This run uses the IHP SG13G2 PDK with a modified .lib file. The gates' delay, capacitance and power values were changed, so the results differ from those of the original IHP SG13G2. The other PDK files (.lef, .gds, wire RC) are unchanged.

$ cat src/rtl/ro_meas_ctrl.sv
// Ring-oscillator measurement sequencer: settle, gate-count, handshake out.
// Optional AUTO mode sweeps consecutive oscillators, one result each.
module ro_meas_ctrl #(
  parameter int N_RO       = 8,
  parameter int SEL_W      = 3,
  parameter int CNT_W      = 16,
  parameter int WIN_W      = 16,
  parameter int SETTLE_CYC = 16
) (
  input  logic             CLK,
  input  logic             RST,
  input  logic             START,
  input  logic [SEL_W-1:0] SEL,
  input  logic [WIN_W-1:0] WINDOW,
  input  logic             AUTO,
  input  logic [N_RO-1:0]  RO_IN,
  output logic [N_RO-1:0]  RO_EN,
  output logic             BUSY,
  output logic             VALID,
  input  logic             READY,
  output logic [CNT_W-1:0] RESULT,
  output logic [SEL_W-1:0] RESULT_SEL,
  output logic             OVF
);

  localparam int SC_W = $clog2(SETTLE_CYC + 1);
  localparam int TW   = (WIN_W > SC_W) ? WIN_W : SC_W;
  localparam logic [SEL_W-1:0] LAST   = SEL_W'(N_RO - 1);
  localparam logic [TW-1:0]    SET_LD = TW'(SETTLE_CYC - 1);
  localparam logic [N_RO-1:0]  ONE    = N_RO'(1);

  typedef enum logic [1:0] {
    IDLE,
    SETTLE,
    GATE,
    HOLD
  } state_t;

  state_t           state, nstate;
  logic [SEL_W-1:0] idx, nidx;
  logic [SEL_W-1:0] sel_c;
  logic [WIN_W-1:0] win;
  logic             auto_q;
  logic [TW-1:0]    tmr, ntmr;
  logic             tmr_z;
  logic             s1, s2, s3;
  logic             rise;
  logic [CNT_W-1:0] cnt;
  logic             cnt_ovf;
  logic             vld;
  logic             xfer;

  assign sel_c = (int'(SEL) >= N_RO) ? LAST : SEL;
  assign tmr_z = (tmr == '0);
  assign xfer  = vld & READY;
  assign rise  = s2 & ~s3;
  assign BUSY  = (state != IDLE);
  assign VALID = vld;

  always_comb begin
    nstate = state;
    nidx   = idx;
    ntmr   = tmr;
    unique case (state)
      IDLE: begin
        if (START) begin
          nstate = SETTLE;
          nidx   = sel_c;
          ntmr   = SET_LD;
        end
      end
      SETTLE: begin
        if (tmr_z) begin
          nstate = (win == '0) ? HOLD : GATE;
          ntmr   = TW'(win) - TW'(1);
        end else begin
          ntmr = tmr - TW'(1);
        end
      end
      GATE: begin
        if (tmr_z) nstate = HOLD;
        else       ntmr   = tmr - TW'(1);
      end
      HOLD: begin
        if (xfer) begin
          if (auto_q && idx < LAST) begin
            nstate = SETTLE;
            nidx   = idx + SEL_W'(1);
            ntmr   = SET_LD;
          end else begin
            nstate = IDLE;
          end
        end
      end
      default: nstate = IDLE;
    endcase
  end

  always_ff @(posedge CLK) begin
    if (RST) begin
      state <= IDLE;
      idx   <= '0;
      tmr   <= '0;
      RO_EN <= '0;
    end else begin
      state <= nstate;
      idx   <= nidx;
      tmr   <= ntmr;
      RO_EN <= (nstate == SETTLE || nstate == GATE)
               ? (ONE << nidx) : '0;
    end
  end

  always_ff @(posedge CLK) begin
    if (RST) begin
      win    <= '0;
      auto_q <= 1'b0;
    end else if (state == IDLE && START) begin
      win    <= WINDOW;
      auto_q <= AUTO;
    end
  end

  // Sync chain refills with the new oscillator during SETTLE (>= 3 cycles).
  always_ff @(posedge CLK) begin
    if (RST) begin
      s1 <= 1'b0;
      s2 <= 1'b0;
      s3 <= 1'b0;
    end else begin
      s1 <= RO_IN[idx];
      s2 <= s1;
      s3 <= s2;
    end
  end

  always_ff @(posedge CLK) begin
    if (RST) begin
      cnt     <= '0;
      cnt_ovf <= 1'b0;
    end else if (state == SETTLE) begin
      cnt     <= '0;
      cnt_ovf <= 1'b0;
    end else if (state == GATE && rise) begin
      if (&cnt) cnt_ovf <= 1'b1;
      else      cnt     <= cnt + CNT_W'(1);
    end
  end

  // Result regs load on the first HOLD cycle and stay put until the next.
  always_ff @(posedge CLK) begin
    if (RST) begin
      vld        <= 1'b0;
      RESULT     <= '0;
      RESULT_SEL <= '0;
      OVF        <= 1'b0;
    end else if (state == HOLD && !vld) begin
      vld        <= 1'b1;
      RESULT     <= cnt;
      RESULT_SEL <= idx;
      OVF        <= cnt_ovf;
    end else if (xfer) begin
      vld <= 1'b0;
    end
  end

endmodule

$ cat config.mk
export PLATFORM = ihp-sg13g2
export DESIGN_NAME = ro_meas_ctrl
export DESIGN_NICKNAME = d
export VERILOG_FILES = /design/src/rtl/ro_meas_ctrl.sv
export SDC_FILE = /design/constraint.sdc
export NUM_CORES = 1
export LEC_CHECK = 0
export ABC_AREA = 1
export BUFFER_PORTS_ARGS = -buffer_cell sg13g2_buf_4
export CORE_MARGIN = 20
export CORE_UTILIZATION = 50
export DETAILED_ROUTE_END_ITERATION = 16
export LIB_FILES = /design/modified/sg13g2_stdcell_typ_1p20V_25C.lib
export PLACE_DENSITY = 0.78
export REMOVE_ABC_BUFFERS = 1
export SLEW_MARGIN = 40
export SYNTH_ARGS = -nofsm -noshare
export SYNTH_HDL_FRONTEND = slang
export SYNTH_SLANG_ARGS = --single-unit
$ cat constraint.sdc
create_clock -name CLK -period 4 [get_ports CLK]
set_input_delay 0.2 -clock CLK [delete_from_list [all_inputs] [get_ports CLK]]
set_output_delay 0.2 -clock CLK [all_outputs]
set_load 0.01 [all_outputs]
$ cat ihp-sg13g2_excerpts/config.mk
# Some lines of ihp-sg13g2/config.mk
# A value set with ?= is a default, which the design's own settings replace.
export DONT_USE_CELLS += \
sg13g2_lgcp_1 \
sg13g2_sighold \
sg13g2_slgcp_1 \
sg13g2_dfrbp_2
export MIN_ROUTING_LAYER    ?= Metal2
export MAX_ROUTING_LAYER    ?= Metal5
$ cat ihp-sg13g2_excerpts/tech.lef
# Some lines of ihp-sg13g2/lef/sg13g2_tech.lef
LAYER Metal2
  TYPE ROUTING ;
  DIRECTION VERTICAL ;
  PITCH 0.48 ;
  WIDTH 0.20 ;
END Metal2
LAYER Metal3
  TYPE ROUTING ;
  DIRECTION HORIZONTAL ;
  PITCH 0.42 ;
  WIDTH 0.20 ;
END Metal3
LAYER Metal4
  TYPE ROUTING ;
  DIRECTION VERTICAL ;
  PITCH 0.48 ;
  WIDTH 0.20 ;
END Metal4
LAYER Metal5
  TYPE ROUTING ;
  DIRECTION HORIZONTAL ;
  PITCH 0.42 ;
  WIDTH 0.20 ;
END Metal5
# Some lines of ihp-sg13g2/lef/sg13g2_stdcell.lef
SITE CoreSite
  CLASS CORE ;
  SIZE 0.48 BY 3.78 ;
END CoreSite
$ cat ihp-sg13g2_excerpts/setRC.tcl
# Some lines of ihp-sg13g2/setRC.tcl
# Resistance in kohm and capacitance in pF, per um of wire. Final timing uses extracted values instead.
set_layer_rc -layer Metal2 -resistance 2.53519E-03 -capacitance 1.69121E-04
set_layer_rc -layer Metal3 -resistance 1.54329E-03 -capacitance 1.82832E-04
set_layer_rc -layer Metal4 -resistance 6.31424E-04 -capacitance 1.66454E-04
set_layer_rc -layer Metal5 -resistance 6.84051E-04 -capacitance 8.57431E-05
set_wire_rc -signal -resistance 2.07259E-03 -capacitance 1.73072E-04
set_wire_rc -clock -resistance 2.48603E-03 -capacitance 1.44812E-04
$ cat ihp-sg13g2_excerpts/modified/cells.lib
/* modified .lib (not the original values) */
/* An excerpt, not the whole library; the values are the modified ones that the flow read. It holds,
   for a selection of cell families, the type with the most instances after synthesis of the first
   run. It also covers part of the worst setup path after layout of the first run. Some of that
   path's arcs have their delay table, with only the index points near the path's slews and loads.
   The other tables are samples, cut to their first index points. Everything else is left out. */
/* /design/modified/sg13g2_stdcell_typ_1p20V_25C.lib (modified) */
library (sg13g2_stdcell_typ_1p20V_25C) {
  delay_model : table_lookup;
  capacitive_load_unit (1,pf);
  leakage_power_unit : "1pW";
  time_unit : "1ns";
  voltage_unit : "1V";
  input_threshold_pct_fall : 50;
  input_threshold_pct_rise : 50;
  nom_voltage : 1.2;
  output_threshold_pct_fall : 50;
  output_threshold_pct_rise : 50;
  slew_lower_threshold_pct_fall : 20;
  slew_lower_threshold_pct_rise : 20;
  slew_upper_threshold_pct_fall : 80;
  slew_upper_threshold_pct_rise : 80;
  power_lut_template (POWER_7x7ds1) {
    variable_1 : input_transition_time;
    variable_2 : total_output_net_capacitance;
  }
  lu_table_template (TIMING_DELAY_7x7ds1) {
    variable_1 : input_net_transition;
    variable_2 : total_output_net_capacitance;
  }
  power_lut_template (passive_POWER_7x1ds1) {
    variable_1 : input_transition_time;
  }
  cell (sg13g2_a21oi_1) {
    area : 9.072;
    cell_leakage_power : 58.3833;
    pin (Y) {
      direction : "output";
      function : "!((A1*A2)+B1)";
      max_capacitance : 0.3;
      timing () {
        related_pin : "A1";
        timing_sense : negative_unate;
        timing_type : combinational;
        cell_rise (TIMING_DELAY_7x7ds1) {
          index_1 ("0.0186, 0.0966");
          index_2 ("0.001, 0.0234, 0.039");
          values ( \
            "0.0567613, 0.216231, 0.325171", \
            "0.0879038, 0.255506, 0.364959" \
          );
        }
      }
      internal_power () {
        related_pin : "B1";
        rise_power (POWER_7x7ds1) {
          index_1 ("0.0186, 0.0966, 0.174");
          index_2 ("0.001, 0.0234, 0.039");
          values ( \
            "0.00176382, 0.00211574, 0.00208328", \
            "0.00171707, 0.00192001, 0.00195778", \
            "0.00183819, 0.0018598, 0.0019066" \
          );
        }
      }
    }
    pin (A1) {
      direction : "input";
      capacitance : 0.00283308;
    }
    pin (A2) {
      direction : "input";
      capacitance : 0.00286652;
    }
    pin (B1) {
      direction : "input";
      capacitance : 0.00270559;
    }
  }
  cell (sg13g2_and2_1) {
    area : 9.072;
    cell_leakage_power : 66.0528;
    pin (X) {
      direction : "output";
      function : "(A*B)";
      max_capacitance : 0.3;
      timing () {
        related_pin : "A";
        timing_sense : positive_unate;
        timing_type : combinational;
        cell_rise (TIMING_DELAY_7x7ds1) {
          index_1 ("0.0186, 0.0966");
          index_2 ("0.001, 0.0234");
          values ( \
            "0.0981203, 0.199921", \
            "0.145761, 0.249003" \
          );
        }
      }
    }
    pin (A) {
      direction : "input";
      capacitance : 0.00221203;
    }
    pin (B) {
      direction : "input";
      capacitance : 0.00220642;
    }
  }
  cell (sg13g2_buf_1) {
    area : 7.2576;
    cell_leakage_power : 93.7694;
    pin (X) {
      direction : "output";
      function : "A";
      max_capacitance : 0.3;
      timing () {
        related_pin : "A";
        timing_sense : positive_unate;
        timing_type : combinational;
        cell_fall (TIMING_DELAY_7x7ds1) {
          index_1 ("0.0186, 0.0966, 0.174, 0.3294");
          index_2 ("0.001, 0.0234, 0.039, 0.0648");
          values ( \
            "0.0711427, 0.145653, 0.192745, 0.270227", \
            "0.1154, 0.191884, 0.239065, 0.316609", \
            "0.142318, 0.220676, 0.268005, 0.345755", \
            "0.179179, 0.262695, 0.309895, 0.387732" \
          );
        }
      }
    }
    pin (A) {
      direction : "input";
      capacitance : 0.00158437;
    }
  }
  cell (sg13g2_dfrbpq_1) {
    area : 48.9888;
    cell_leakage_power : 367.572;
    pin (Q) {
      direction : "output";
      function : "IQ";
      max_capacitance : 0.3;
      timing () {
        related_pin : "CLK";
        timing_sense : non_unate;
        timing_type : rising_edge;
        cell_fall (TIMING_DELAY_7x7ds1) {
          index_1 ("0.0186, 0.0966");
          index_2 ("0.001, 0.0234");
          values ( \
            "0.141942, 0.192389", \
            "0.176542, 0.227105" \
          );
        }
      }
    }
    pin (CLK) {
      direction : "input";
      capacitance : 0.00182799;
      internal_power () {
        rise_power (passive_POWER_7x1ds1) {
          index_1 ("0.0186, 0.0966, 0.174");
          values ( \
            "0.0151341, 0.0146049, 0.0146411" \
          );
        }
      }
    }
    pin (D) {
      direction : "input";
      capacitance : 0.000936949;
    }
    pin (RESET_B) {
      direction : "input";
      capacitance : 0.0033572;
    }
    ff (IQ,IQN) {
      clear : "RESET_B'";
      clocked_on : "CLK";
      next_state : "D";
    }
  }
  cell (sg13g2_inv_1) {
    area : 5.4432;
    cell_leakage_power : 46.6224;
    pin (Y) {
      direction : "output";
      function : "!(A)";
      max_capacitance : 0.3;
      timing () {
        related_pin : "A";
        timing_sense : negative_unate;
        timing_type : combinational;
        cell_rise (TIMING_DELAY_7x7ds1) {
          index_1 ("0.0186, 0.0966");
          index_2 ("0.001, 0.0234");
          values ( \
            "0.0333148, 0.137533", \
            "0.0645301, 0.206354" \
          );
        }
      }
    }
    pin (A) {
      direction : "input";
      capacitance : 0.00272408;
    }
  }
  cell (sg13g2_mux2_1) {
    area : 18.144;
    cell_leakage_power : 110.853;
    pin (X) {
      direction : "output";
      function : "(!S*A0)+(S*A1)";
      max_capacitance : 0.3;
      timing () {
        related_pin : "A0";
        timing_sense : positive_unate;
        timing_type : combinational;
        cell_rise (TIMING_DELAY_7x7ds1) {
          index_1 ("0.0186, 0.0966, 0.174");
          index_2 ("0.001, 0.0234, 0.039");
          values ( \
            "0.111978, 0.212073, 0.27499", \
            "0.162314, 0.262881, 0.325934", \
            "0.196567, 0.2984, 0.361656" \
          );
        }
      }
    }
    pin (A0) {
      direction : "input";
      capacitance : 0.00244688;
    }
    pin (A1) {
      direction : "input";
      capacitance : 0.00253846;
    }
    pin (S) {
      direction : "input";
      capacitance : 0.00444427;
    }
  }
  cell (sg13g2_nand2_1) {
    area : 7.2576;
    cell_leakage_power : 39.8103;
    pin (Y) {
      direction : "output";
      function : "!(A*B)";
      max_capacitance : 0.3;
    }
    pin (A) {
      direction : "input";
      capacitance : 0.00213559;
    }
    pin (B) {
      direction : "input";
      capacitance : 0.00220381;
    }
  }
  cell (sg13g2_nand3_1) {
    area : 9.072;
    pin (Y) {
      direction : "output";
      function : "!(A*B*C)";
      max_capacitance : 0.3;
      timing () {
        related_pin : "B";
        timing_sense : negative_unate;
        timing_type : combinational;
        cell_rise (TIMING_DELAY_7x7ds1) {
          index_1 ("0.0186, 0.0966, 0.174");
          index_2 ("0.001, 0.0234, 0.039");
          values ( \
            "0.0437151, 0.137781, 0.201905", \
            "0.0844296, 0.201906, 0.267762", \
            "0.106753, 0.253679, 0.326436" \
          );
        }
      }
    }
    pin (A) {
      direction : "input";
      capacitance : 0.00213103;
    }
    pin (B) {
      direction : "input";
      capacitance : 0.00222702;
    }
    pin (C) {
      direction : "input";
      capacitance : 0.00220459;
    }
  }
  cell (sg13g2_nor2_1) {
    area : 7.2576;
    cell_leakage_power : 48.9249;
    pin (Y) {
      direction : "output";
      function : "!(A+B)";
      max_capacitance : 0.3;
    }
    pin (A) {
      direction : "input";
      capacitance : 0.00246295;
    }
    pin (B) {
      direction : "input";
      capacitance : 0.00236444;
    }
  }
  cell (sg13g2_nor2_2) {
    area : 10.8864;
    pin (Y) {
      direction : "output";
      function : "!(A+B)";
      max_capacitance : 0.3;
      timing () {
        related_pin : "A";
        timing_sense : negative_unate;
        timing_type : combinational;
        cell_rise (TIMING_DELAY_7x7ds1) {
          index_1 ("0.0186, 0.0966");
          index_2 ("0.001, 0.0234, 0.039");
          values ( \
            "0.0429401, 0.115761, 0.1652", \
            "0.0683736, 0.149219, 0.199526" \
          );
        }
      }
    }
    pin (A) {
      direction : "input";
      capacitance : 0.00470069;
    }
    pin (B) {
      direction : "input";
      capacitance : 0.0045395;
    }
  }
  cell (sg13g2_nor3_2) {
    area : 16.3296;
    pin (Y) {
      direction : "output";
      function : "!(A+B+C)";
      max_capacitance : 0.6;
      timing () {
        related_pin : "C";
        timing_sense : negative_unate;
        timing_type : combinational;
        cell_rise (TIMING_DELAY_7x7ds1) {
          index_1 ("0.0966, 0.174");
          index_2 ("0.001, 0.0468");
          values ( \
            "0.0757849, 0.308295", \
            "0.0913323, 0.341658" \
          );
        }
      }
    }
    pin (A) {
      direction : "input";
      capacitance : 0.00466535;
    }
    pin (B) {
      direction : "input";
      capacitance : 0.00465896;
    }
    pin (C) {
      direction : "input";
      capacitance : 0.0045132;
    }
  }
  cell (sg13g2_nor4_2) {
    area : 21.7728;
    pin (Y) {
      direction : "output";
      function : "!(A+B+C+D)";
      max_capacitance : 0.6;
      timing () {
        related_pin : "D";
        timing_sense : negative_unate;
        timing_type : combinational;
        cell_rise (TIMING_DELAY_7x7ds1) {
          index_1 ("0.174, 0.3294, 0.6408");
          index_2 ("0.001, 0.0468, 0.078");
          values ( \
            "0.113807, 0.428191, 0.630108", \
            "0.141056, 0.490925, 0.694041", \
            "0.18105, 0.603086, 0.821128" \
          );
        }
      }
    }
    pin (A) {
      direction : "input";
      capacitance : 0.00466469;
    }
    pin (B) {
      direction : "input";
      capacitance : 0.0046309;
    }
    pin (C) {
      direction : "input";
      capacitance : 0.00459437;
    }
    pin (D) {
      direction : "input";
      capacitance : 0.00448252;
    }
  }
  cell (sg13g2_o21ai_1) {
    area : 9.072;
    cell_leakage_power : 79.7832;
    pin (Y) {
      direction : "output";
      function : "!((A1+A2)*B1)";
      max_capacitance : 0.3;
      timing () {
        related_pin : "A2";
        timing_sense : negative_unate;
        timing_type : combinational;
        cell_rise (TIMING_DELAY_7x7ds1) {
          index_1 ("0.0966, 0.174, 0.3294");
          index_2 ("0.001, 0.0234, 0.039");
          values ( \
            "0.0773497, 0.221753, 0.31655", \
            "0.095517, 0.25238, 0.347562", \
            "0.121727, 0.309313, 0.410105" \
          );
        }
      }
      internal_power () {
        related_pin : "B1";
        rise_power (POWER_7x7ds1) {
          index_1 ("0.0186, 0.0966");
          index_2 ("0.001, 0.0234");
          values ( \
            "0.0025029, 0.00326191", \
            "0.00227624, 0.00291308" \
          );
        }
      }
    }
    pin (A1) {
      direction : "input";
      capacitance : 0.00316926;
    }
    pin (A2) {
      direction : "input";
      capacitance : 0.00314016;
    }
    pin (B1) {
      direction : "input";
      capacitance : 0.00301705;
    }
  }
  cell (sg13g2_or4_2) {
    area : 16.3296;
    cell_leakage_power : 76.5383;
    pin (X) {
      direction : "output";
      function : "(A+B+C+D)";
      max_capacitance : 0.6;
      timing () {
        related_pin : "A";
        timing_sense : positive_unate;
        timing_type : combinational;
        cell_rise (TIMING_DELAY_7x7ds1) {
          index_1 ("0.0186, 0.0966");
          index_2 ("0.001, 0.0468");
          values ( \
            "0.0823778, 0.162537", \
            "0.130485, 0.210909" \
          );
        }
      }
    }
    pin (A) {
      direction : "input";
      capacitance : 0.00192594;
    }
    pin (B) {
      direction : "input";
      capacitance : 0.00187135;
    }
    pin (C) {
      direction : "input";
      capacitance : 0.00184762;
    }
    pin (D) {
      direction : "input";
      capacitance : 0.00178355;
    }
  }
  cell (sg13g2_tiehi) {
    area : 7.2576;
    cell_leakage_power : 27.8717;
    pin (L_HI) {
      direction : "output";
      function : "1";
    }
  }
  cell (sg13g2_xnor2_1) {
    area : 14.5152;
    cell_leakage_power : 161.657;
    pin (Y) {
      direction : "output";
      function : "!(A^B)";
      max_capacitance : 0.3;
      timing () {
        related_pin : "A";
        timing_sense : non_unate;
        timing_type : combinational;
        cell_rise (TIMING_DELAY_7x7ds1) {
          index_1 ("0.0186, 0.0966");
          index_2 ("0.001, 0.0234");
          values ( \
            "0.0456927, 0.156589", \
            "0.0688278, 0.18361" \
          );
        }
      }
    }
    pin (A) {
      direction : "input";
      capacitance : 0.00444121;
    }
    pin (B) {
      direction : "input";
      capacitance : 0.00401976;
    }
  }
}
Results with the modified .lib:
Yosys cells after proc, flatten, opt, wreduce, memory -nomap -nowiden:

Cells that the tools add are included.

* bits in registers: 87
* input port bits: 32
* word-level logic and storage cells: 74

* add/sub/neg operators: 4
* $lt $le $gt $ge: 2
* eq/ne operators: 9
* shift operators: 1
* muxes and demuxes: 21
* bitwise operators: 5
* reduce and logical (&&, ||, !) cells: 17

Operators with widths (count)
* 2-to-1 mux 16 bit: 5
* case mux 16 bit (4 select lines): 1
* logical NOT 16 bit: 2
* subtractor 16 x 1 -> 16 bit (second input constant): 2
* AND reduction 17 bit: 1
* adder 16 x 1 -> 16 bit (second input constant): 1
* AND reduction 16 bit: 1
* 2-to-1 mux 3 bit: 3
* 2-to-1 mux 2 bit: 4
* != test 2 bit (second input constant): 4
* case mux 2 bit (4 select lines): 1
* left shift 1 x 3 -> 8 bit (first input constant): 1
* == test 2 bit (second input constant): 3
* case mux 3 bit (2 select lines): 1
* 2-to-1 mux 1 bit: 5
* == test 2 x 1 -> 1 bit (second input constant): 2
* logical AND 1 bit: 4
* less-than comparator 3 x 4 -> 1 bit (second input constant): 1
* AND reduction 4 bit: 1
* nonzero test 2 bit: 2
* OR reduction 2 bit: 2
* adder 3 x 1 -> 3 bit (second input constant): 1
* binary-select mux 1 bit (select 3 bit): 1
* less-than comparator 3 bit (second input constant): 1
* other kinds (6): 9

Longest topological paths before layout:

Gate-level depths: netlist of the first run.

* word-level depth: 9
* depth in mapped cells: 17

Worst setup path after synthesis of the first run:

Ideal clock, no wire load.

* path type: register to register
* start point: register tmr[0]
* end point: register tmr[8]
* library setup time: 0.111 ns
* data arrival time: 1.931 ns
* data required time: 3.889 ns
* slack: 1.958 ns
* cell stages (with the launch flop): 17
* clock period less this slack: 2.042 ns
* cell sequence: dfrbpq_1 nor2_2 nand3_1 buf_4 nor4_2 nand3_1 buf_2 nor4_2 nand2_2 nor3_2 nand2_1 buf_4 o21ai_1 nor2b_1 buf_8 nand3_1 nor2b_1

* longest elaborated chain between the ends: 3
* elaborated cells between the ends (all ways): 7
* classes of those cells: add/sub (1); eq/ne (1); mux (3); reduce/logical (2)

RTL lines
* start: declaration: RTL line 44 `logic [TW-1:0] tmr, ntmr;`
* start signal: assignment: RTL line 108 `tmr <= ntmr;`
* subtractor 16 x 1 -> 16 bit or logical NOT 16 bit (tied branches): RTL line 77, 82, 54
* 2-to-1 mux 16 bit (tied with other cells): RTL line 81 `if (tmr_z) nstate = HOLD;`
* case mux 16 bit (4 select lines) or AND reduction 4 bit (tied branches)

Parallel ways exist; a longest one is shown, timed or not. The select of a mux whose other input is x is not followed.
A chain may end at the register's enable or synchronous reset.

Worst setup path in the final report of the first run:

Same ends and word-level chain as after synthesis.

Use of the excerpt's cells after synthesis of the first run:

Instances and area
* dfrbpq_1: count 87, area of all instances 4262.0 sq um
* inv_1: count 72, area of all instances 391.9 sq um
* o21ai_1: count 71, area of all instances 644.1 sq um
* nor2_1: count 71, area of all instances 515.3 sq um
* a21oi_1: count 64, area of all instances 580.6 sq um
* nand2_1: count 27, area of all instances 196.0 sq um
* buf_1: count 21, area of all instances 152.4 sq um
* nand3_1: count 11, area of all instances 99.8 sq um
* xnor2_1: count 10, area of all instances 145.2 sq um
* nor4_2: count 5, area of all instances 108.9 sq um
* nor2_2: count 5, area of all instances 54.4 sq um
* nor3_2: count 2, area of all instances 32.7 sq um
* mux2_1: count 1, area of all instances 18.1 sq um
* or4_2: count 1, area of all instances 16.3 sq um
* and2_1: count 1, area of all instances 9.1 sq um
* tiehi: count 1, area of all instances 7.3 sq um
* other types (14): count 78, area of all instances 810.8 sq um
* all cells: count 528, area of all instances 8044.8 sq um

Slew, load and delay along the final worst setup path of the first run:

Loads are pin plus wire capacitance. Wire resistance can move a delay away from a plain table lookup.

* path type: register to register
* clock arrival at the launching flip-flop: 0.4035 ns

Arcs
* dfrbpq_1: timing arc CLK->Q, edges rise->fall, input wire delay 0.0000 ns, input slew 0.0460 ns, load capacitance 0.0170 pF, cell delay 0.1900 ns, output arrival 0.5935 ns
* nor2_2: timing arc A->Y, edges fall->rise, input wire delay 0.0002 ns, input slew 0.0552 ns, load capacitance 0.0157 pF, cell delay 0.1050 ns, output arrival 0.6987 ns
* nand3_1: timing arc A->Y, edges rise->fall, input wire delay 0.0002 ns, input slew 0.0898 ns, load capacitance 0.0194 pF, cell delay 0.2775 ns, output arrival 0.9764 ns
* nor4_2: timing arc D->Y, edges fall->rise, input wire delay 0.0003 ns, input slew 0.2703 ns, load capacitance 0.0122 pF, cell delay 0.2126 ns, output arrival 1.1893 ns
* nand3_1: timing arc A->Y, edges rise->fall, input wire delay 0.0001 ns, input slew 0.2015 ns, load capacitance 0.0180 pF, cell delay 0.3275 ns, output arrival 1.5169 ns
* nor4_2: timing arc D->Y, edges fall->rise, input wire delay 0.0002 ns, input slew 0.2857 ns, load capacitance 0.0123 pF, cell delay 0.2175 ns, output arrival 1.7346 ns
* nand2_2: timing arc A->Y, edges rise->fall, input wire delay 0.0001 ns, input slew 0.2049 ns, load capacitance 0.0184 pF, cell delay 0.1804 ns, output arrival 1.9151 ns
* nor3_2: timing arc C->Y, edges fall->rise, input wire delay 0.0002 ns, input slew 0.1384 ns, load capacitance 0.0081 pF, cell delay 0.1216 ns, output arrival 2.0369 ns
* nand2_1: timing arc A->Y, edges rise->fall, input wire delay 0.0001 ns, input slew 0.1103 ns, load capacitance 0.0213 pF, cell delay 0.2377 ns, output arrival 2.2747 ns
* buf_1: timing arc A->X, edges fall->fall, input wire delay 0.0003 ns, input slew 0.2122 ns, load capacitance 0.0196 pF, cell delay 0.2174 ns, output arrival 2.4923 ns
* o21ai_1: timing arc A2->Y, edges fall->rise, input wire delay 0.0001 ns, input slew 0.0975 ns, load capacitance 0.0106 pF, cell delay 0.1393 ns, output arrival 2.6318 ns
* nor2b_1: timing arc A->Y, edges rise->fall, input wire delay 0.0001 ns, input slew 0.1274 ns, load capacitance 0.0166 pF, cell delay 0.1171 ns, output arrival 2.7490 ns
* buf_1: timing arc A->X, edges fall->fall, input wire delay 0.0002 ns, input slew 0.0884 ns, load capacitance 0.0346 pF, cell delay 0.2206 ns, output arrival 2.9698 ns
* nand3_1: timing arc B->Y, edges fall->rise, input wire delay 0.0007 ns, input slew 0.1523 ns, load capacitance 0.0035 pF, cell delay 0.1160 ns, output arrival 3.0865 ns
* nor2b_1: timing arc B_N->Y, edges rise->rise, input wire delay 0.0000 ns, input slew 0.0837 ns, load capacitance 0.0019 pF, cell delay 0.1146 ns, output arrival 3.2011 ns

* data arrival time: 3.2011 ns
* data required time: 4.2978 ns
* slack: 1.0966 ns

Results with the modified .lib:
==> results.cfg, run 1 <==
[run_status]
status = finished, violations left
violations = max-fanout violations

[yosys]
synth_top_area_share_pct = 53.0
ys_seq_area_share_pct = 53.0
ys_types = 30
syn_area_um2 = 8050
yosys_warnings = 1
synthTopCellsByArea = dfrbpq_1 (53%), o21ai_1 (8.0%), a21oi_1 (7.2%)
yosys.area.top_type = dfrbpq_1
syn_area_per_cell_um2 = 15.2
syn_inst = 528
synth_seq_cells = 87

[grt]
grt_antenna_before_repair = 0
grt_overflow = 0
grt_pass1_wl_um = 23400
first_global_vias = 3918
grt_max_degree = 17
grt.total_usage_pct = 7.14

[placement]
port_buffers = 61
pre_cts_ws_ps = 1220
finalWeightedCongestion = 0.505
place_hpwl_um = 11500

[sta]
tightestPinTransition_ps = 507
setup_viol = 0
fin_crit_sh_pct = 72.6
setup_slack_ps = 1100
drv_slew = 0
drv_fanout = 1
relSlewSlack_pct = 79.8
rsz0062_at_grt = false
fin_setup_tns_ps = 0
hold_viol = 0
fin_crit_ps = 2900
fin_worst_skew_ps = 6.71
maxClockFrequency_mhz = 344

[pwr]
seqPwrFrac_pct = 68.2
p_int_w = 0.00219
p_leak_nw = 213
p_per_area_nw_per_um2 = 247
combPwrFrac_pct = 9.5
vdd_drop_max_mv = 4.99
clockPowerShare_pct = 22.3
switching_share_pct = 12.8
p_sw_w = 0.000322

[setup_path]
critPathMaxFanout = 8
reg2reg_to = tmr[8]
worstSetupStartpointType = flop
cp.required_ps = 4300
cp_data_arrival_time_ps = 3200
critical_path_class = flop to flop
crit_path_end_kind = flop
worstReg2RegStart = tmr[0]
worstRegToRegCells = 14
r2r_setup_slack_ps = 1100

[drt]
routed_wl_um = 14400
routed-wl-metal3_um = 5470
drc_errors = 0
maxUsedRoutingLayer = Metal5
drtIter0Drc = 168
firstDrtPassIters = 4
wl_metal2_um = 8510
dr_total_vias = 3855
antenna_left = 0
vias_per_cell = 5.40
wl_per_cell_um = 20.1
wl_metal4_um = 365

[cts]
cts_resized = 0
h-tree-depth = 4
hold_buffers = 11
root_buffer = buf_4
clock_path_buffers = 2
cts.sinks = 87
clk_pin_slew_worst_paths_ps = 50
cts_buffers = 17
postCtsSetupRepairBufs = 0
cts_tree = built
clock_latency_ps = 410

[floorplan]
nWellTaps = 0
rows = 32
die_h_um = 167
num_io_pins = 62
core-area_um2 = 15300
die_area_um2 = 27800
die_w_um = 167
start_util_pct = 52.7

[min_path]
holdCritPathClass = input pin to flop
hold-path-cell-count = 3
worstHoldStart = WINDOW[12]
holdPathEnd = win[12]

[finish]
final_cell_mix = dfrbpq_1 (87), tiehi (87), inv_1 (72)
nets = 739
fin_util_pct = 66.7
antenna_cells = 0
syn_to_final_growth_pct = 26.6
layout-drive-gt1-share_pct = 14.7

[run]
max_cap_viol_count = 0
-- metal layers --
| layer | vias to the layer above | track usage [%] |
|---|---|---|
| Metal1 | 2078 | - |
| Metal3 | 80 | 10.4 |
| Metal5 | - | 0 |
| Metal4 | 2 | 0 |
| Metal2 | 1695 | 19.3 |
-- layout make-up --
cell class / count / area, um^2
Timing Repair Buffer: 102 / 1320
Multi-Input combinational cell: 339 / 3100
Inverter: 73 / 399
Sequential cell: 87 / 4260
Fill cell: 742 / 5080
Clock buffer: 26 / 474
Tie cell: 87 / 631
-- critical path, cell delays in order, from the launching register on --
cell,delay (ps)
dfrbpq_1,190
nor2_2,110
nand3_1,280
nor4_2,210
nand3_1,330
nor4_2,220
nand2_2,180
nor3_2,120
nand2_1,240
buf_1,220
o21ai_1,140
nor2b_1,120
buf_1,220
nand3_1,120
nor2b_1,110
-- flip-flops by register name, indices dropped and copies added, names as in the netlist, 2 cells and up --
signal,cells
RESULT,16
RESULT_SEL,3
RO_EN,8
cnt,16
idx,3
state,2
tmr,16
win,16
-- synthesized netlist by cell type, drive strengths merged --
cell    instances
a21o            1
a21oi          64
a221oi          1
a22oi           6
and2            1
buf            28
dfrbpq         87
inv            73
mux2            1
nand2          29
nand2b          4
nand3          11
nand4           2
nor2           76
nor2b          13
nor3           41
nor4            5
o21ai          71
or4             1
tiehi           1
xnor2          10
xor2            2
-- kinds of logic (layout without fill, tap and decap cells) --
family | count (synthesis) | after routing | synth area share, %
compound gates | 143 | 143 | 16.4
mux | 1 | 1 | 0.226
buf+inv | 101 | 201 | 8.39
xor+xnor | 12 | 12 | 2.17
other cells | 1 | 87 | 0.0902
simple gates | 183 | 183 | 19.8
flops | 87 | 87 | 53.0
-- power groups by stage --
stage | sequential, W | clock, W | combinational [W]
floorplan | 0.00173 | 0 | 0.000148
global placement | 0.00173 | 0 | 0.000219
detailed placement | 0.00174 | 0 | 0.000226
CTS | 0.00171 | 0.000572 | 0.000234
global route | 0.00172 | 0.000604 | 0.000267
finish | 0.00172 | 0.000561 | 0.000240
-- worst max path at each step --
| stage | start | endpoint | slack [ps] | depth (start not counted) |
|---|---|---|---|---|
| global route | tmr[0] | tmr[8] | 900 | 14 |
| global placement | tmr[0] | tmr[8] | 1440 | 14 |
| finish | tmr[0] | tmr[8] | 1100 | 14 |
| floorplan | tmr[0] | tmr[8] | 1820 | 12 |
| detailed placement | tmr[0] | tmr[8] | 1220 | 14 |
| CTS | tmr[0] | tmr[8] | 1180 | 14 |
-- stage by stage --
stage          instances  cell area (um^2)  hold slack (ps)  power (W)
2_1_floorplan        586              8390              230    0.00188
3_3_place_gp         673              9470              242    0.00195
3_5_place_dp         673              9470              240    0.00196
4_1_cts              710             10100             1.32    0.00252
5_1_grt              714             10200             11.3    0.00259
6_report             714             10200             29.5    0.00252
No activity file was read; power rests on OpenSTA's default activity.
==> run 2: changes to the inputs <==
- PLACE_DENSITY: 0.78 -> 0.81
- clock period: 4 -> 2.5 ns (I/O delays scaled with it)
Results with the modified .lib:
==> run 2 against run 1 <==
Compared with the run above:
- the run still ends with max-fanout violations unresolved
- hold slack gained 17 ps
- sequential power up 60%
- via count rose by 7.4%
- non-clock buffer count rose by 38
- cell area rose by 4.0%
- setup slack lost 950 ps
- utilization up 2.6 points
- first-iteration DRC count grew 51%
- sequential share of layout area is 1.6 points lower
- largest cell class unchanged
==> results.cfg, run 2 (synthesis results as in run 1) <==
[run_status]
status = finished, violations left
violations = max-fanout violations

[pwr]
vdd_drop_max_mv = 6.25
finalPower_w = 0.00410
p_leak_nw = 207
clockPowerShare_pct = 21.9
seqPwrFrac_pct = 67.0
p_int_w = 0.00356
p_per_area_nw_per_um2 = 387
p_sw_w = 0.000537
switching_share_pct = 13.1
combPwrFrac_pct = 11.2

[sta]
maxClockFrequency_mhz = 424
fin_crit_sh_pct = 94.3
relSlewSlack_pct = 82.1
hold_slack_ps = 47.0
drv_fanout = 1
fin_worst_skew_ps = 6.04
drv_slew = 0
rsz0062_at_grt = true
hold_viol = 0
tightestPinTransition_ps = 449
setup_viol = 0
fin_crit_ps = 2360

[finish]
layout-drive-gt1-share_pct = 16.2
final_cell_mix = tiehi (87), dfrbpq_1 (85), o21ai_1 (71)
syn_to_final_growth_pct = 31.6
layout_commonest_cell = tiehi
antenna_cells = 0
fin_area_um2 = 10600
n_fill_cell = 705
nets = 777
final_cells = 752

[floorplan]
die_w_um = 167
die_area_um2 = 27800
die_h_um = 167
nWellTaps = 0
num_io_pins = 62
core-area_um2 = 15300
start_util_pct = 52.7
rows = 32

[setup_path]
cp_data_arrival_time_ps = 2650
critical_path_class = flop to flop
crit_path_end_kind = flop
worstSetupStartpointType = flop
critPathMaxFanout = 6
cp.required_ps = 2790

[cts]
cts.sinks = 87
clock_latency_ps = 410
h-tree-depth = 4
cts_tree = built
clk_pin_slew_worst_paths_ps = 40
root_buffer = buf_4
clock_path_buffers = 2
cts_buffers = 17

[drt]
routed_wl_um = 15900
routed-wl-metal3_um = 5650
firstDrtPassIters = 4
dr_total_vias = 4140
antenna_left = 0
drc_errors = 0
drtIter0Drc = 254
wl_per_cell_um = 21.1
vias_per_cell = 5.51
wl_metal2_um = 9060
wl_metal4_um = 1150

[placement]
place_inst = 682
place_hpwl_um = 12300
placed_cell_area_um2 = 9530
finalWeightedCongestion = 0.504
port_buffers = 61

[grt]
first_global_vias = 4019
grt_antenna_before_repair = 0
grt_overflow = 0
grt.total_usage_pct = 7.62
grt_max_degree = 17
grt_pass1_wl_um = 24900

[run]
max_cap_viol_count = 0

[min_path]
holdCritPathClass = input pin to flop
run 2: final cells by class:
type	count	area, um^2	share of cell area (%)
Timing Repair Buffer	140	1670	15.8
Tie cell	87	631	5.96
Sequential cell	87	4270	40.3
Clock buffer	26	474	4.47
Inverter	73	403	3.80
Multi-Input combinational cell	339	3140	29.7
run 2: power groups by stage:
| stage | Clock [W] | Combinational, W | Sequential, W |
|---|---|---|---|
| after global placement | 0 | 0.000361 | 0.00278 |
| final | 0.000896 | 0.000458 | 0.00275 |
| after floorplan | 0 | 0.000237 | 0.00277 |
| after CTS | 0.000916 | 0.000400 | 0.00274 |
| after detailed placement | 0 | 0.000377 | 0.00278 |
| after global routing | 0.000967 | 0.000505 | 0.00275 |
run 2: repair_timing:
action / in CTS / in global routing
setup buffers: 0 / 26
hold endpoints to repair: 21 / 0
hold buffers: 18 / 0
resized for setup: 0 / 19
endpoints found under the setup margin: 0 / 30
run 2: metal layers:
| metal | track usage [%] | vias to the layer above | part of all wire (%) |
|---|---|---|---|
| Metal1 | - | 2156 | - |
| Metal2 | 21.3 | 1808 | 57 |
| Metal3 | 10.0 | 174 | 36 |
| Metal4 | 0.613 | 2 | 7.2 |
| Metal5 | 0 | - | 0.21 |
run 2: stage by stage:
step	setup WS [ps]	util [%]	setup TNS (ps)
finish	143	69.4	0
global route	-48.0	69.4	-442
CTS	92.8	67.5	0
floorplan	320	-	0
global placement	258	62.4	0
detailed placement	129	62.4	0
run 2: worst max-delay path, stage by stage (launching register included):
cell and delay, ps:
dfrbpq_2 180, nor2_2 70, nand3_1 180, nor4_2 210, nand3_1 230, nor4_2 210
nand2_2 140, nor3_2 140, nand2_2 180, buf_1 150, nor2_2 130, buf_1 180
a21oi_1 110, o21ai_1 90, a21oi_1 50
run 2: final timing paths:
| path | to | slack (ps) | startpoint | cells after the start |
|---|---|---|---|---|
| min | s1 | 50 | RO_IN[3] | 5 |
| min reg2reg | s2 | 250 | s1 | 1 |
| max | tmr[4] | 140 | tmr[1] | 14 |
| max reg2reg | tmr[4] | 140 | tmr[1] | 14 |
==> run 3: changes to the inputs <==
- ABC_AREA: 1 -> 0
- PLACE_DENSITY: 0.81 -> 0.8
Results with the modified .lib:
==> run 3 against run 2 <==
Compared with the run above:
- the flow still finishes with violations (max-fanout violations)
- fmax increased by 12%
- wire length rose by 2.9%
- flip-flop and latch count unchanged
- critical path type unchanged
- highest routed layer is now Metal4
==> results.cfg, run 3 <==
[cts]
h-tree-depth = 4
clock_latency_ps = 420
cts_resized = 0
clock_path_buffers = 2
cts_tree = built
postCtsSetupRepairBufs = 0
cts.sinks = 87
clk_pin_slew_worst_paths_ps = 50
cts_buffers = 17
root_buffer = buf_4

[drt]
vias_per_cell = 5.76
drc_errors = 0
antenna_left = 0
firstDrtPassIters = 4
wl_per_cell_um = 22.0
drtIter0Drc = 187
routed_wl_um = 16300
dr_total_vias = 4282

[sta]
fin_crit_sh_pct = 84.3
fin_worst_skew_ps = 6.03
fin_crit_ps = 2110
tightestPinTransition_ps = 629
relSlewSlack_pct = 74.9
drv_fanout = 1
rsz0062_at_grt = false
setup_viol = 0
fin_setup_tns_ps = 0
setup_slack_ps = 393
hold_viol = 0
drv_slew = 0
maxClockFrequency_mhz = 475

[finish]
n_fill_cell = 945
layout-drive-gt1-share_pct = 13.5
final_cell_mix = nand2_1 (97), dfrbpq_1 (87), tiehi (87)
layout_commonest_cell = nand2_1
syn_to_final_growth_pct = 18.9
antenna_cells = 0
nets = 768
fin_util_pct = 61.0

[run_status]
violations = max-fanout violations
status = finished, violations left

[yosys]
synth_common_cells = nand2_1 (97), dfrbpq_1 (87), a21oi_1 (66)
syn_area_um2 = 9190
synthTopCellsByArea = dfrbpq_1 (46%), nand2_1 (7.7%), a21oi_1 (6.5%)
yosys_warnings = 1
syn_inst = 588
synth_most_common_cell = nand2_1
ys.flop_type = dfrbpq_1
synth_seq_cells = 87
syn_area_per_cell_um2 = 15.6
yosys.area.top_type = dfrbpq_1
ys_types = 39
synth_top_area_share_pct = 46.4
ys_seq_area_share_pct = 46.4

[placement]
finalWeightedCongestion = 0.501
pre_cts_ws_ps = 473
port_buffers = 61
place_hpwl_um = 12600

[grt]
grt.total_usage_pct = 7.34
grt_pass1_wl_um = 26700
grt_antenna_before_repair = 0
grt_max_degree = 17
grt_overflow = 0
first_global_vias = 4327

[setup_path]
critPathLaunch = tmr[0]
slowest_delay_ps = 330
cp_data_arrival_time_ps = 2410
worstReg2RegStart = tmr[0]
r2r_setup_slack_ps = 390
worst_path_max_delay_cell = nand2_1
worstRegToRegCells = 7
crit_path_end_kind = flop
critPathMaxFanout = 8
reg2reg_to = RO_EN[4]
cp.required_ps = 2800
worstSetupStartpointType = flop
critical_path_class = flop to flop
endpoint = RO_EN[4]
crit_chain = nor3_2 -> nand2_1 -> nor4_2 -> nand2b_1 -> a221oi_1 -> buf_1 -> mux2_1

[floorplan]
num_io_pins = 62
die_w_um = 176
die_area_um2 = 30800
rows = 35
die_h_um = 176
core-area_um2 = 17900
start_util_pct = 51.3
nWellTaps = 0

[pwr]
p_per_area_nw_per_um2 = 401
p_leak_nw = 267
finalPower_w = 0.00439
vdd_drop_max_mv = 5.34

[run]
max_cap_viol_count = 0

[min_path]
holdCritPathClass = input pin to flop
## run 3: cells by family after synthesis
group / after synthesis / synth area share [%]
other: 1 / 0.0789
muxes: 12 / 2.80
DFF: 87 / 46.4
and+or+nand+nor: 272 / 26.1
xor gates and xnor gates: 19 / 3.00
buffers and inverters: 84 / 9.39
AOI/OAI and AO/OA: 113 / 12.2
## run 3: routing by layer
layer | global-route usage [%] | wire length (um) | vias to the layer above
Metal1 | - | - | 2270
Metal2 | 20.0 | 9140 | 1899
Metal3 | 10.5 | 6680 | 113
Metal4 | 0.0736 | 531 | 0
Metal5 | 0 | 0 | -
## run 3: through the flow
step,cells,hold slack (ps),cell area [um^2]
2_1_floorplan,603,175,9020
3_3_place_gp,699,241,10200
3_5_place_dp,699,242,10200
4_1_cts,743,22.4,10900
5_1_grt,743,42.5,10900
6_report,743,39.0,10900
## run 3: worst min path at each step
stage,start,cells past startpoint,to
after global routing,READY,3,VALID
after CTS,READY,3,VALID
final,READY,3,VALID
after global placement,s1,1,s2
after floorplan,RST,1,tmr[10]
after detailed placement,s1,1,s2
## run 3: worst max-delay path: cells and delay by family (launching register included)
kind,cells,cell delay (ps)
AOI/OAI and AO/OA,1,240
muxes,1,310
and+or+nand+nor,4,910
DFF,1,220
buffers and inverters,1,310
## run 3: area by class of cell
class,count,area (um^2),share of cell area (%)
clock buffer,26,474,4.33
inverter,13,70.8,0.647
multi-input combinational,416,4060,37.1
sequential,87,4260,39.0
tie,87,631,5.78
timing repair buffer,114,1430,13.1
## run 3: timing repair
item / CTS / global route
hold endpoints to repair: 21 / 0
hold buffers: 18 / 0
endpoints found under the setup margin: 0 / 0
## run 3: power breakdown
group | switching [W] | internal (W)
Clock | 0.000294 | 0.000623
Sequential | 0.0000567 | 0.00273
Combinational | 0.000351 | 0.000334
